### src/rtl/seg_display_arbiter.sv
// -----------------------------------------------------------------------------
// seg_display_arbiter
//
// Shares one 4-digit seven-segment display between two requesters, A and B,
// and drives the Digit1..Digit4 / Dp0..Dp3 inputs of the downstream 4x7
// segment controller.
//
// Arbitration:
//   - From IDLE, a lone requester wins. If both request, the source that was
//     not served last wins. After reset the pointer says "B", so A wins the
//     first tie.
//   - The owner keeps the display while it requests. It is pre-empted by the
//     other source only when both request and the owner has held the display
//     for HOLD_TICKS prescaler ticks.
//   - If the owner drops its request, the display goes straight to the other
//     source when that source requests (no hold). Otherwise it goes to IDLE.
//   - The display outputs are registered and loaded from the source selected
//     by the next state. Data and grant therefore change on the same edge.
//
// Parameters:
//   TICK_DIV    SysClk cycles per hold tick (1 .. 2^24-1)
//   HOLD_TICKS  minimum ticks before pre-emption (1 .. 255)
//
// Ports:
//   SysClk                  system clock, rising edge
//   Reset                   synchronous active-high reset
//   ReqA / ReqB             level requests
//   DigitsA / DigitsB       [15:12]=Digit1 .. [3:0]=Digit4
//   DpA / DpB               [3]=Dp3 .. [0]=Dp0
//   GntA / GntB             current owner (never both 1)
//   Digit1..Digit4, Dp0..Dp3  registered display data to the segment controller
//   Tick                    one-cycle prescaler pulse
// -----------------------------------------------------------------------------
module seg_display_arbiter #(
    parameter logic [23:0] TICK_DIV   = 24'd250000,
    parameter logic [7:0]  HOLD_TICKS = 8'd100
) (
    input  logic        SysClk,
    input  logic        Reset,
    input  logic        ReqA,
    input  logic [15:0] DigitsA,
    input  logic [3:0]  DpA,
    input  logic        ReqB,
    input  logic [15:0] DigitsB,
    input  logic [3:0]  DpB,
    output logic        GntA,
    output logic        GntB,
    output logic [3:0]  Digit1,
    output logic [3:0]  Digit2,
    output logic [3:0]  Digit3,
    output logic [3:0]  Digit4,
    output logic        Dp0,
    output logic        Dp1,
    output logic        Dp2,
    output logic        Dp3,
    output logic        Tick
);

    typedef enum logic [1:0] {
        ST_IDLE    = 2'd0,
        ST_SERVE_A = 2'd1,
        ST_SERVE_B = 2'd2
    } state_t;

    state_t      r_state;
    state_t      w_state_next;
    logic [23:0] r_presc;
    logic [7:0]  r_hold_cnt;
    logic        r_last_a;      // 1: A was served last, 0: B was served last
    logic [15:0] r_digits;
    logic [3:0]  r_dp;

    logic        w_tick;
    logic        w_hold_done;
    logic        w_state_change;
    logic        w_sel_a;
    logic        w_sel_b;
    logic [15:0] w_digits_next;
    logic [3:0]  w_dp_next;

    // ------------------------------------------------------------------
    // Prescaler. It runs freely and grant changes never restart it.
    // ------------------------------------------------------------------
    assign w_tick = (r_presc == (TICK_DIV - 24'd1));

    always_ff @(posedge SysClk) begin
        if (Reset) begin
            r_presc <= 24'd0;
        end else if (w_tick) begin
            r_presc <= 24'd0;
        end else begin
            r_presc <= r_presc + 24'd1;
        end
    end

    // ------------------------------------------------------------------
    // Next-state logic
    // ------------------------------------------------------------------
    assign w_hold_done = (r_hold_cnt == HOLD_TICKS);

    always_comb begin
        w_state_next = r_state;
        unique case (r_state)
            ST_IDLE: begin
                if (ReqA && ReqB) begin
                    w_state_next = r_last_a ? ST_SERVE_B : ST_SERVE_A;
                end else if (ReqA) begin
                    w_state_next = ST_SERVE_A;
                end else if (ReqB) begin
                    w_state_next = ST_SERVE_B;
                end
            end
            ST_SERVE_A: begin
                // A dropped request: hand over at once or release.
                if (!ReqA) begin
                    w_state_next = ReqB ? ST_SERVE_B : ST_IDLE;
                end else if (ReqB && w_hold_done) begin
                    w_state_next = ST_SERVE_B;
                end
            end
            ST_SERVE_B: begin
                if (!ReqB) begin
                    w_state_next = ReqA ? ST_SERVE_A : ST_IDLE;
                end else if (ReqA && w_hold_done) begin
                    w_state_next = ST_SERVE_A;
                end
            end
            default: w_state_next = ST_IDLE;
        endcase
    end

    assign w_state_change = (w_state_next != r_state);

    // ------------------------------------------------------------------
    // State, last-served pointer and hold counter
    // ------------------------------------------------------------------
    always_ff @(posedge SysClk) begin
        if (Reset) begin
            r_state    <= ST_IDLE;
            r_last_a   <= 1'b0;
            r_hold_cnt <= 8'd0;
        end else begin
            r_state <= w_state_next;

            if (w_state_change && (w_state_next == ST_SERVE_A)) begin
                r_last_a <= 1'b1;
            end else if (w_state_change && (w_state_next == ST_SERVE_B)) begin
                r_last_a <= 1'b0;
            end

            // A tick that coincides with a state change is dropped.
            if (w_state_change || (r_state == ST_IDLE)) begin
                r_hold_cnt <= 8'd0;
            end else if (w_tick && !w_hold_done) begin
                r_hold_cnt <= r_hold_cnt + 8'd1;
            end
        end
    end

    // ------------------------------------------------------------------
    // Display data. It is loaded from the next owner, so it moves together
    // with the grant.
    // ------------------------------------------------------------------
    assign w_sel_a = (w_state_next == ST_SERVE_A);
    assign w_sel_b = (w_state_next == ST_SERVE_B);

    generate
        for (genvar gi = 0; gi < 4; gi++) begin : g_digit_mux
            assign w_digits_next[gi*4 +: 4] = w_sel_a ? DigitsA[gi*4 +: 4] :
                                              w_sel_b ? DigitsB[gi*4 +: 4] : 4'h0;
            assign w_dp_next[gi]            = w_sel_a ? DpA[gi] :
                                              w_sel_b ? DpB[gi] : 1'b0;
        end
    endgenerate

    always_ff @(posedge SysClk) begin
        if (Reset) begin
            r_digits <= 16'h0000;
            r_dp     <= 4'b0000;
        end else begin
            r_digits <= w_digits_next;
            r_dp     <= w_dp_next;
        end
    end

    // ------------------------------------------------------------------
    // Outputs
    // ------------------------------------------------------------------
    assign GntA   = (r_state == ST_SERVE_A);
    assign GntB   = (r_state == ST_SERVE_B);
    assign Digit1 = r_digits[15:12];
    assign Digit2 = r_digits[11:8];
    assign Digit3 = r_digits[7:4];
    assign Digit4 = r_digits[3:0];
    assign Dp0    = r_dp[0];
    assign Dp1    = r_dp[1];
    assign Dp2    = r_dp[2];
    assign Dp3    = r_dp[3];
    assign Tick   = w_tick;

endmodule

### config.mk
export PLATFORM = ihp-sg13g2
export DESIGN_NAME = seg_display_arbiter
export DESIGN_NICKNAME = d
export VERILOG_FILES = /design/src/rtl/seg_display_arbiter.sv
export SDC_FILE = /design/constraint.sdc
export NUM_CORES = 1
export LEC_CHECK = 0
export BUFFER_PORTS_ARGS = -buffer_cell sg13g2_buf_2
export CORE_AREA = 18 18 160 107
export DETAILED_ROUTE_END_ITERATION = 6
export DIE_AREA = 0 0 178 125
export PLACE_DENSITY_LB_ADDON = 0.3
export SETUP_SLACK_MARGIN = 0.4
export SYNTH_ARGS = -nofsm -noshare
export SYNTH_HDL_FRONTEND = slang
export SYNTH_SLANG_ARGS = --single-unit
### constraint.sdc
create_clock -name SysClk -period 1.5 [get_ports SysClk]
set_input_delay 0.3 -clock SysClk [delete_from_list [all_inputs] [get_ports SysClk]]
set_output_delay 0.3 -clock SysClk [all_outputs]
set_load 0.005 [all_outputs]
* After elaboration in Yosys (flattened, before gate mapping) *
Index checks and enable logic that the tools add are counted.

word-level totals
  memories kept = 0
  output and inout port bits = 23
  register bits after elaboration = 55
  ROM bits = 0
  latch bits = 0
  input bits = 44
  logic and storage cells = 56
  RAM bits = 0

operators by class
  bitwise operators = 0
  multiplexer cells = 29
  add/sub/neg operators = 2
  $mul = 0
  shifts and indexed selects = 0
  divide/modulo/power cells = 0
  eq/ne operators = 7
  order comparisons = 0
  reduce and logical (&&, ||, !) cells = 12

operator list
  operator                                               number
  2-to-1 mux 4 bit                                       8
  adder 24 x 1 -> 24 bit, second input constant          1
  equality test 24 x 18 -> 1 bit, second input constant  1
  2-to-1 mux 2 bit                                       9
  2-to-1 mux 1 bit                                       11
  adder 8 x 1 -> 8 bit, second input constant            1
  equality test 8 x 7 -> 1 bit, second input constant    1
  logical AND 1 bit                                      6
  one-hot mux 2 bit (3 select lines)                     1
  equality test 2 x 1 -> 1 bit, second input constant    2
  equality test 2 bit, second input constant             2
  OR reduction 2 bit                                     2
  logical NOT 2 bit                                      1
  inequality test 2 bit                                  1
  nonzero test 2 bit                                     1
  logical NOT 1 bit                                      1
  logical OR 1 bit                                       1

* Longest topological paths before layout *
Gate-level depths: netlist of the first run.

  depth after elaboration = 9
  gate-level depth with buffers = 8
  depth with buffers taken out = 6

* Worst setup path after synthesis of the first run *
OpenSTA, ideal clock, no wires.

  path type = register -> register
  from = register r_presc[0]
  to = register r_presc[23]
  required time = 1380 ps
  buffers on the path = 0
  clock period less this slack = 1302 ps
  slack = 198 ps
  library setup time = 120 ps
  stages on the path, launching flop included = 7
  data arrival time = 1182 ps
  cell sequence = dfrbpq_1 -> and3_2 -> nand4_1 -> nor4_2 -> nand3_1 -> xor2_1 -> nor2_2

between the ends
  cells in the longest elaborated chain, start to end = 2
  elaborated cells on any way between the ends = 3
  those cells by class = 1 x add/sub; 1 x eq/ne; 1 x reduce/logical

RTL lines
  element                                                                         RTL line  text
  start, declared                                                                 67        logic [23:0] r_presc;
  start signal, assigned                                                          92        r_presc <= r_presc + 24'd1;
  parallel branches: the longest is 2 deep, another holds adder 24 x 1 -> 24 bit  --

Several ways; the timed one is not identified.
A chain may end at the register's enable or synchronous reset.

* Final worst setup path of the first run *
  from = register r_presc[20]
  to = register r_hold_cnt[6]

between the ends
  cells in the longest elaborated chain, start to end = 2

RTL lines
  element                         RTL line  text
  equality test 24 x 18 -> 1 bit  84        assign w_tick = (r_presc == (TICK_DIV - 24'd1));
  logical AND 1 bit               154       end else if (w_tick && !w_hold_done) begin
  end signal, assigned            155       r_hold_cnt <= r_hold_cnt + 8'd1;
  end, declared                   68        logic [7:0] r_hold_cnt;

No other way between the ends.

==> results by stage, run 1 <==
Run status:
- The flow ran to the end, and the final reports show no timing, DRC or antenna violations.

Critical path:
- In this run the register-to-register setup slack is 0.22 ns.
- The signal on the critical path passes through nor4_2, and4_1, and2_2, buf_8, buf_1, nand4_1, xor2_1, nor2_1.
- The endpoint of the lowest-slack register-to-register path is r_hold_cnt[6].
- The length in cells of the worst reg-to-reg path is 8.
- The family with the most delay on the worst path is simple AND/OR/NAND/NOR gates.
- The count of buffering cells on the critical path with inverters included is 2.
- The endpoint of the worst setup timing path is r_hold_cnt[6].
- The startpoint of the most critical register-to-register path is r_presc[20].
- The required time of the critical path is 1.55 ns.
- The kind of end point of the critical path is a flop.
- The startpoint of the most critical setup path is r_presc[20].
- The critical-path maximum fanout is 3.
- The critical path runs through a total of 8 cells.
- For this design, the slowest cell found on the critical path is and4_1.
- The worst setup path is launched from a flop.
- The worst endpoint data arrival time is roughly 1.3 ns.
- The category of the most critical setup path is reg2reg.
- For this run, the slowest stage of the critical path takes roughly 0.2 ns.

Logic synthesis:
- The sequential-to-total area share from yosys stat is 56.9%.
- Averaged over all synthesized cells, the footprint is 17.0 sq um.
- The synthesized netlist contains 25 unique library cells.
- The flop and latch count out of synthesis is 55.
- For this run, the number of Yosys warnings is 1.
- The area of the mapped netlist is 4730 sq um.
- Summed over its instances, the top area cell type makes up between 50% and 60% of the synthesized netlist area.
- The biggest area consumer among synthesized cells is dfrbpq_1.
- After synthesis, the cell types taking the most area are dfrbpq_1 (57%), nor2_1 (6.6%), xor2_1 (5.5%).
- Synthesis produced 278 cells.

Placement:
- Routability-driven placement finished with a final weighted congestion of 0.511.
- Once placement completed, the tool counted placed cells totaling 404.
- The count of input and output buffers is 66.
- After legalization and detailed placement, the total HPWL measured 6580 microns.
- At the placement stage, the worst setup path has a slack of 0.110 ns.

CTS:
- The clock tree root buffer cell is buf_8.
- The number of buffers added to fix hold violations after cts is 0.
- After clock tree synthesis, the clock-pin slew on the worst setup and hold paths is 0.03 ns.
- The maximum clock insertion buffer count is 2.
- Clock tree synthesis inserted a total of 9 buffers.
- The tree built by TritonCTS fans out to 55 sinks.
- The clock tree from TritonCTS is built.
- The number of levels in the clock H-tree is 3.
- The clock reaches the later pin of the worst-skew pair after ~0.18 ns.

Floorplan:
- The effective utilization at floorplan is 38.5%.
- The total area inside the core boundary comes to between 10000 and 15000 sq um.
- The die height is 125 microns.
- The die covers 22300 sq um.
- 67 I/O pins were placed.
- The count of inserted tapcells is 0.
- The width of the die is 178 microns.
- The number of cell rows is 23.

Min path:
- The worst hold-check path type is in2reg.
- The startpoint of the tightest hold check path is DigitsA[13].

Cells and area:
- The library cells used most frequently in the layout, excluding fill and tap cells, are buf_2 (73), tiehi (55), buf_1 (54).
- The area used by multi-input combinational logic is 1940 sq um.
- The number of antenna diodes in the final layout is 0.
- The area growth from synthesis to layout is 42.3%.
- The number of standard cells in the final layout excluding fillers is 471.
- In the final layout, the share of cells above drive strength 1 is 30.6%.
- In the final layout, flip-flops and latches occupy 2730 sq um.
- The filler cell count in the final layout is a little over 700.
- Leaving out fill and tap cells, the most frequent cell in the layout is buf_2.
- The net count of the finished layout is 512.

Power:
- VDD sags by at most approximately 0.012 V.
- Summed over all cells, the static leakage comes to 380 nW.
- Dividing total power by cell area gives a power density of 464 nW/um^2.

Routing:
- Before antenna repair, the detailed router went through 5 iterations.
- In the routed design, unresolved DRC markers number 0.
- Across all layers, the routed design uses between 2000 and 2500 vias.
- The antenna violation net count after detailed routing is 0.
- Dividing the detail-routed wire length by the instance count gives around 20 microns.
- Dividing the detail-routed via count by the number of cells gives 4.82.
- The number of violations reported at the end of detailed-routing iteration 0 is 63.
- The sum of routed wire length over all layers is 9320 microns.

Global routing:
- The number of antenna violations at the first check in global routing was 0.
- The total grt overflow is 0.
- The number of global-route vias before repair is 2341.
- The largest net degree at the start of global routing is 9.
- Global routing consumed, over all layers together, 5.72% of the routing resources.
- The first global-routing pass estimated ~14000 microns of wire.

STA:
- The hold violation total from the final report is 0.
- The worst-margin pin slew is 0.179 ns.
- The time the final worst path needs with I/O delays and setup is 1.28 ns.
- The worst slew margin relative to its limit is slightly above 90%.
- The max-slew violation count is 0.
- The largest clock skew in the final design is 0.00320 ns.
- The minimum hold slack is 0.279 ns.
- Setup repair after global routing could not meet its margin everywhere.
- Of the available clock period, the critical path in the final layout requires a little under nine tenths.
- Timing would allow up to 0.783 GHz.
- The accumulated negative setup slack is 0 ns.
- The max-fanout violation count is 0.
- Setup slack closes at 0.222 ns.
- The setup violation total in the final timing report is 0.

Run:
- The max capacitance violation total is 0.
[synth_stat cells]
master and number:
dfrbpq_1 55, nor2_1 43, nand2_1 35, inv_1 27
o21ai_1 21, xor2_1 18, nand3_1 12, xnor2_1 12
a21oi_1 8, nand4_1 8, buf_1 7, and3_1 4
nor4_1 4, and2_1 3, and4_1 3, nor2b_1 3
a22oi_1 2, buf_2 2, mux2_1 2, nor2_2 2
nor4_2 2, or2_1 2, and3_2 1, nor3_1 1
tiehi 1
[sequential cells by signal, summed over array words and instances (netlist names)]
name and cells:
r_hold_cnt 8, r_dp 4, r_presc 24, r_state 2, r_last_a 1, r_digits 16
[cell type report]
cell class / count / share of cell area, %
inverter: 27 / 2.18
multi-input combinational: 186 / 28.8
tie: 55 / 5.93
clock buffer: 13 / 3.58
timing repair buffer: 134 / 18.9
sequential: 55 / 40.5
clock inverter: 1 / 0.0808
[kinds of logic (layout without fill, tap and decap cells)]
logic type	Yosys count	in the layout	synth area share [%]
AND/OR/NAND/NOR	123	123	22.4
flip-flops	55	55	56.9
buffers and inverters	36	175	4.56
AO/OA/AOI/OAI	31	31	6.02
XOR/XNOR	30	30	9.20
multiplexers	2	2	0.767
other	1	55	0.153
[per-layer routing]
layer   global-route usage (%)  vias to the layer above  routed length [microns]
Metal4                       0                        0                      168
Metal1                       -                     1269                        -
Metal2                    13.6                      971                     5040
Metal5                       0                        -                        0
Metal3                    9.68                       28                     4110
[power by group]
part | total (mW) | internal [mW] | switching [mW]
Clock | 0.839 | 0.474 | 0.364
Combinational | 0.214 | 0.110 | 0.104
Sequential | 2.07 | 2.06 | 0.0144
Total | 3.13 | 2.64 | 0.483
[stage by stage]
step	power (mW)	util, %	cell area, sq um
2_1_floorplan	2.18	-	5200
3_3_place_gp	2.28	47.8	5890
3_5_place_dp	2.29	47.8	5890
4_1_cts	3.14	52.6	6480
5_1_grt	3.23	54.7	6740
6_report	3.13	54.7	6740
[worst min path at each step]
stage	end	slack [ns]	cells past startpoint
2_1_floorplan	r_presc[0]	0.25	1
4_1_cts	r_digits[13]	0.27	3
3_3_place_gp	r_presc[0]	0.26	1
3_5_place_dp	r_presc[0]	0.27	1
5_1_grt	r_digits[13]	0.26	3
6_report	r_digits[13]	0.28	3
[worst min-delay path, stage by stage]
cell	delay [ns]
buf_2	0.06
nand2_1	0.03
o21ai_1	0.03
[timing repair]
action | CTS | global route
hold endpoints to repair | 0 | 0
gates resized for setup | 29 | 22
pin swaps | 17 | 19
endpoints found under the setup margin | 54 | 53
setup buffers | 31 | 22
No activity file was read; power rests on OpenSTA's default activity.
==> run 2: changes to the inputs <==
--- a/config.mk
+++ b/config.mk
@@ -6,6 +6,8 @@
 export NUM_CORES = 1
 export LEC_CHECK = 0
 export BUFFER_PORTS_ARGS = -buffer_cell sg13g2_buf_2
+export CELL_PAD_IN_SITES_DETAIL_PLACEMENT = 1
+export CELL_PAD_IN_SITES_GLOBAL_PLACEMENT = 1
 export CORE_AREA = 18 18 160 107
 export DETAILED_ROUTE_END_ITERATION = 6
 export DIE_AREA = 0 0 178 125
==> results by stage, run 2 (synthesized netlist as in run 1, its figures left out) <==
Cells and area:
- In the layout the commonest cells are buf_2 (77), tiehi (55), buf_1 (40).
- The largest registers in the layout are r_presc (24), r_digits (16), r_hold_cnt (8).
- The area growth from synthesis to layout is 45.7%.
- The register ranked first by flip-flop count is r_presc.
- At the end of the flow, the number of nets in the layout was 506.
- Cells with a size suffix above 1 make up 40.9% of the layout.
- The count of cells in the finished layout, fillers not included, comes to ~470.
- The flip-flop count of the largest register, all copies and words added is 24.
- The number of antenna diodes is 0.
- After filler insertion, the fill cell instance count of the layout stands at roughly 840.
- The most common cell after layout, fill and taps aside is buf_2.

Floorplan:
- In this run the standard cell core region covers 12300 sq um.
- The die height is 125 microns.
- For this floorplan the total number of well-tap instances is 0.
- The floorplan step defined a die boundary enclosing 22300 sq um.
- The number of cell rows is 23.
- For this configuration, the core starts out at a cell density of 38.5%.
- The width of the die is around 180 microns.
- During I/O placement, the number of pins put on the boundary was 67.

Critical path:
- For the worst setup path, the data required time is 1.56 ns.
- By startpoint and endpoint, the worst setup path is classified as reg2reg.
- The startpoint type of the worst setup path is a flop.
- The worst endpoint data arrival time is 1.40 ns.
- STA classifies the critical path endpoint as a flop.
- The most critical setup path has its startpoint at r_presc[21].
- The startpoint of the most critical register-to-register path is r_presc[21].
- The critical-path maximum fanout is 3.

CTS:
- The clock tree from TritonCTS is built.
- The CTS buffer count is 9.
- The CTS clock-pin slew for the worst setup and hold paths is 0.03 ns.
- The total number of clock tree sinks is 55.
- CTS placed an instance of buf_8 at the clock tree root.
- The maximum clock insertion buffer count is 2.
- The clock tree synthesis step divided the H-tree into 3 levels.
- The later pin in the worst-skew pair is clocked with a latency of 0.18 ns.
- Buffers inserted to repair hold after CTS numbered 0.

Global routing:
- The largest net degree at the start of global routing is 9.
- The number of global-route vias before repair came to 2520.
- The number of antenna violations at the first check in global routing is 0.
- The first global-routing pass estimated 16600 microns of wire.
- The total grt overflow is 0.
- Across every metal layer, demand over resource in global routing totals 6.73%.

Power:
- The maximum ir drop on the vdd rail is roughly 0.0054 V.
- The analysis attributes to cell leakage a power of about 330 nW.
- The power density over the cells is around 460 nW/um^2.

STA:
- The setup violation total in the final timing report is 0.
- The hold violation total from the final report is 0.
- Static timing analysis puts the maximum clock frequency at ~0.75 GHz.
- The accumulated negative setup slack is 0 ns.
- Setup repair after global routing could not meet its margin everywhere.
- The time the final worst path needs with I/O delays and setup is 1.34 ns.
- The worst pin sits at a relative slew slack of 90.4%.
- For the pin with the worst max-slew slack, the measured transition is 0.241 ns.
- The max-fanout violation count is 0.
- The max-slew violation count was 0.
- The portion of the clock cycle consumed by the worst path in the final layout is 89.1%.
- For the final database, setup skew stands at 0.00577 ns.

Routing:
- The detail-routed net length per standard cell is roughly 27 microns.
- The via total after detailed routing is roughly 2500.
- After detailed routing, the number of remaining DRC violations is 0.
- The sum of routed wire length over all layers is 12400 microns.
- Using the TritonRoute via totals, the vias-per-cell ratio works out to 5.27.
- The count of nets left with antenna violations once routing finished came out at 0.
- For this block, the initial DRC count from the detailed router was 143.
- The first-pass detailed-route iteration total is 4.

Run:
- Across the run, the number of max-cap violations was 0.

Placement:
- The total placed cells including tap cells is 402.
- The wire-length estimate of the detail-placed layout is 7660 microns.
- The count of input and output buffers is 66.
- Routability-driven placement finished with a final weighted congestion of 0.497.

Run status:
- The run finished with clean final reports.

Min path:
- The worst hold-check path type is in2reg.
- The startpoint of the tightest hold check path is DpA[1].
run 2: changes by cell type in the layout (fill, tap and decap cells not counted), sizes merged:
cell | previous run | this run
buf | 147 | 141
run 2: cell type report:
class                      count  area (sq um)  area share, %
clock inverter                 1          5.44         0.0789
timing repair buffer         128          1300           18.9
tie                           55           399           5.79
inverter                      27           152           2.21
multi-input combinational    186          2050           29.8
clock buffer                  13           241           3.50
sequential                    55          2740           39.7
run 2: through the flow:
step	cell area, sq um	hold WS (ns)	utilization [%]	worst slack, ns	power, mW
after floorplan	5200	0.251	-	0.285	2.18
final	6900	0.278	56.0	0.163	3.17
after global routing	6900	0.266	56.0	0.0653	3.28
after detailed placement	5770	0.273	46.9	0.125	2.27
after CTS	6560	0.266	53.3	0.238	3.17
after global placement	5770	0.261	46.9	0.146	2.27
run 2: power breakdown:
group	internal, mW	switching [mW]
Sequential	2.06	0.0168
Combinational	0.117	0.128
Clock	0.474	0.376
Total	2.65	0.520
run 2: worst max-delay path, stage by stage, from the launching register on:
cell,delay (ns)
dfrbpq_2,0.19
nor4_2,0.15
and4_2,0.21
buf_2,0.09
buf_8,0.07
buf_8,0.07
nand3_1,0.10
buf_4,0.12
buf_2,0.08
xor2_1,0.09
nor2_1,0.05
run 2: routing by layer:
layer | global-route usage, % | vias to the layer above | wire length (microns)
Metal4 | 0 | 0 | 577
Metal3 | 10.5 | 79 | 4890
Metal2 | 17.2 | 1112 | 6890
Metal5 | 0 | - | 0
Metal1 | - | 1261 | -
run 2: worst paths after layout:
check                           cells past startpoint            end  slack, ns
worst min register to register                      2    r_presc[16]       0.32
worst max register to register                     10  r_hold_cnt[1]       0.16
worst max-delay path                               10  r_hold_cnt[1]       0.16
worst min-delay path                                3        r_dp[1]       0.28
run 2: repair_timing:
action / CTS / global route
setup buffers: 30 / 19
setup endpoints to repair: 55 / 57
pin swaps: 31 / 35
resized for setup: 77 / 43
==> run 3: changes to the inputs <==
--- a/config.mk
+++ b/config.mk
@@ -5,6 +5,7 @@
 export SDC_FILE = /design/constraint.sdc
 export NUM_CORES = 1
 export LEC_CHECK = 0
+export ABC_AREA = 1
 export BUFFER_PORTS_ARGS = -buffer_cell sg13g2_buf_2
 export CELL_PAD_IN_SITES_DETAIL_PLACEMENT = 1
 export CELL_PAD_IN_SITES_GLOBAL_PLACEMENT = 1
==> results by stage, run 3 <==
CTS:
- The CTS buffer count is 9.
- The clock tree root buffer cell is buf_8.
- TritonCTS built the clock tree.
- Clock-pin slew was measured on the worst setup and hold paths at roughly 0.030 ns.
- The clock insertion delay at the later pin of the skew report is 0.18 ns.
- The number of buffers added to fix hold violations after cts is 0.
- The clock passes through at most 2 buffers.
- For this design, the sink count on the clock tree is 55.
- The H-tree generated during clock tree synthesis spans 3 levels.

Routing:
- The number of violations reported at the end of detailed-routing iteration 0 is 113.
- The detail-routed net length per standard cell is 22.3 microns.
- The pre-antenna-repair detailed-routing pass consisted of 5 iterations.
- Summed over all nets, wire length on Metal4 after detailed routing comes to 161 microns.
- The routed design uses 4440 microns of Metal3 wire.
- After detailed routing, the total wire length is 11100 microns.
- For this block, wires on Metal2 add up to about 6500 microns.
- The via total after detailed routing is 2497.
- In this run the remaining antenna-violating nets after routing total 0.
- The detail-routed via count per cell is 5.03.
- The count of unresolved DRC violations after routing is 0.

Floorplan:
- The die outline area is 22300 sq um.
- The core region is around 12000 sq um.
- 67 I/O pins were placed.
- The initialized floorplan defines 23 standard-cell rows.
- Tap insertion was completed with 0 tapcells.
- The die is 178 microns wide.
- The effective utilization at floorplan is 38.3%.
- The die is 125 microns tall.

Critical path:
- The largest single stage delay on the critical path is 0.21 ns.
- The kind of end point of the critical path is a flop.
- The critical path goes through nand2_2, nor3_2, nand4_1, buf_1, buf_1, buf_1, buf_1, buf_1, buf_1, buf_1, buf_1, buf_1, buf_1, buf_1, buf_1, buf_2, nor2_2, nor2_2, nor3_2.
- The category of the most critical setup path is reg2reg.
- Of all nets on the critical path, the largest fanout is 2.
- Among the stages of the critical path, the cell type that occurs most often is buf_1.
- The required time of the critical path is around 1.6 ns.
- The startpoint type of the worst setup path is a flop.
- The worst endpoint data arrival time is 1.87 ns.
- The cell with the biggest individual delay on the critical path is nand4_1.

STA:
- Static timing analysis puts the maximum clock frequency at 0.550 GHz.
- The largest clock skew in the final design is 0.00454 ns.
- The max-slew violation count was 0.
- The minimum hold slack is 0.278 ns.
- After layout, the worst setup slack is -0.317 ns.
- The max-fanout violation count was 0.
- Setup repair after global routing could not meet its margin everywhere.
- Subtracting the final worst setup slack from the clock period gives roughly 1.8 ns.
- Of the available clock period, the critical path in the final layout requires 121%.
- The setup violation total in the final timing report is 19.
- For the pin with the worst max-slew slack, the measured transition is 0.210 ns.
- The hold violation total from the final report came to 0.
- The worst slew margin relative to its limit is about nine tenths.

Cells and area:
- The largest registers in the layout are r_presc (24), r_digits (16), r_hold_cnt (8).
- The area used by multi-input combinational logic is between 1500 and 2000 sq um.
- The layout cell share with drive strength beyond 1 is a little under a third.
- The area growth from synthesis to layout is 42.4%.
- The flip-flop and latch area is 2710 sq um.
- The post-layout net count is ~540.
- The number of standard cells in the final layout excluding fillers is 496.
- The top cell types in the final layout, fill and taps aside, are buf_2 (78), buf_1 (61), nor2_1 (57).
- The repair_antennas step left the layout with diodes totalling 0.
- Leaving out fill and tap cells, the most frequent cell in the layout is buf_2.
- The filler cell count in the final layout is 876.
- r_presc holds more flip-flops than any other register.
- The register with the most flip-flops in the layout has 24 of them.

Logic synthesis:
- The synthesized area per cell is 15.8 sq um.
- Sorting the synthesized cells by how often they occur yields nor2_1 (71), dfrbpq_1 (55), inv_1 (40), nor3_1 (28), a22oi_1 (21).
- The commonest register cell after synthesis is dfrbpq_1.
- Yosys attributes the largest share of cell area to dfrbpq_1 (57%), nor2_1 (11%), nor3_1 (5.4%).
- The top cell type's share of synthesized area is 57.2%.
- The sequential-to-total area share from yosys stat is 57.2%.
- The number of different library cells used by synthesis comes to 22.
- The gate count after technology mapping is 298.
- The biggest area consumer among synthesized cells is dfrbpq_1.
- The mapped netlist covers approximately 4700 sq um.
- The yosys synthesis warning count is 1.
- Yosys instantiated no cell more often than nor2_1.
- Counting flops and latches in the post-synthesis netlist gives 55.

Placement:
- The HPWL after detailed placement is 8310 microns.
- The count of input and output buffers is 66.
- At the end of routability-driven placement, the weighted congestion stood at 0.545.
- The total placed cells including tap cells is 443.

Power:
- The part of the power in registers is 65.0%.
- The share of total power in combinational logic is under 10%.
- The internal power of the cells totals between 2 and 3 mW.
- The maximum ir drop on the vdd rail is between 0.006 and 0.007 V.
- Summed over all cells, the static leakage comes to 332 nW.
- The clock network accounts for a little over a quarter of the total power.
- Net switching is 16.4% of the power.
- Summed over all nets, the switching power comes to 0.525 mW.
- Power spread over the standard cell area amounts to 476 nW/um^2.

Global routing:
- The global router's overall resource usage is 6.68%.
- The number of global-route vias before repair came to 2702.
- The number of antenna violations at the first check in global routing is 0.
- The largest net degree at the start of global routing is 9.
- The first global-routing pass estimated ~17000 microns of wire.
- Summed over all layers, the global routing overflow is 0.

Run status:
- The flow ran to the end, but the final reports show violations.
- The final reports fail on setup timing.

Min path:
- The worst hold-check path type is in2reg.

Run:
- The max capacitance violation total is 0.
[run 3: cell count changes in the layout (fill, tap and decap cells not counted), moves of 18 or more]
cell      delta
dfrbpq_2    -18
a22oi_1     +19
dfrbpq_1    +18
buf_1       +21
nor2_1      +33
nand2_2     -22
[run 3: cell type report]
| cell class | instances | area share [%] |
|---|---|---|
| multi-input combinational | 192 | 28.4 |
| clock inverter | 1 | 0.0811 |
| timing repair buffer | 138 | 17.8 |
| inverter | 40 | 3.62 |
| tie | 55 | 5.95 |
| clock buffer | 15 | 3.81 |
| sequential | 55 | 40.3 |
[run 3: logic make-up after synthesis]
logic type	after synthesis	share of synthesized area, %
other	1	0.154
and+or+nand+nor	157	28.5
AOI/OAI and AO/OA	32	7.07
DFF	55	57.2
xor gates and xnor gates	3	0.924
buffers and inverters	50	6.16
[run 3: final timing paths]
check | endpoint | start | slack (ns) | depth (start not counted)
worst min register to register | r_presc[15] | r_presc[15] | 0.32 | 2
worst min-delay path | r_state[1] | Reset | 0.28 | 2
worst max register to register | r_presc[8] | r_presc[1] | -0.32 | 19
worst max-delay path | r_presc[8] | r_presc[1] | -0.32 | 19
[run 3: through the flow]
stage	instance area (sq um)	total power, mW	worst slack [ns]	setup TNS [ns]	util (%)
floorplan	5230	2.23	-0.121	-0.371	-
global placement	5960	2.32	-0.0347	-0.0719	48.4
detailed placement	5960	2.33	-0.217	-1.24	48.4
CTS	6460	3.22	-0.167	-1.22	52.5
global route	6710	3.31	-0.443	-6.33	54.5
finish	6710	3.19	-0.317	-2.90	54.5
[run 3: power groups by stage]
stage	logic, mW	registers [mW]	clock network (mW)
2_1_floorplan	0.137	2.09	0
3_3_place_gp	0.228	2.09	0
3_5_place_dp	0.237	2.09	0
4_1_cts	0.258	2.07	0.886
5_1_grt	0.291	2.08	0.945
6_report	0.260	2.08	0.859
[run 3: layer usage]
| metal | track usage, % | part of all wire [%] | vias up |
|---|---|---|---|
| Metal2 | 17.2 | 58 | 1092 |
| Metal1 | - | - | 1368 |
| Metal3 | 10.3 | 40 | 37 |
| Metal4 | 0 | 1.5 | 0 |
| Metal5 | 0 | 0 | - |
[run 3: critical path, delay by kind of cell (launching register included)]
kind / cells / cell delay (ns)
AND/OR/NAND/NOR: 6 / 0.58
flip-flops: 1 / 0.19
buffers and inverters: 13 / 0.93
[run 3: timing repair]
item / CTS / global route
resized for setup: 30 / 24
setup buffers: 18 / 19
endpoints found under the setup margin: 55 / 57
pin swaps: 12 / 14
cloned: 0 / 0
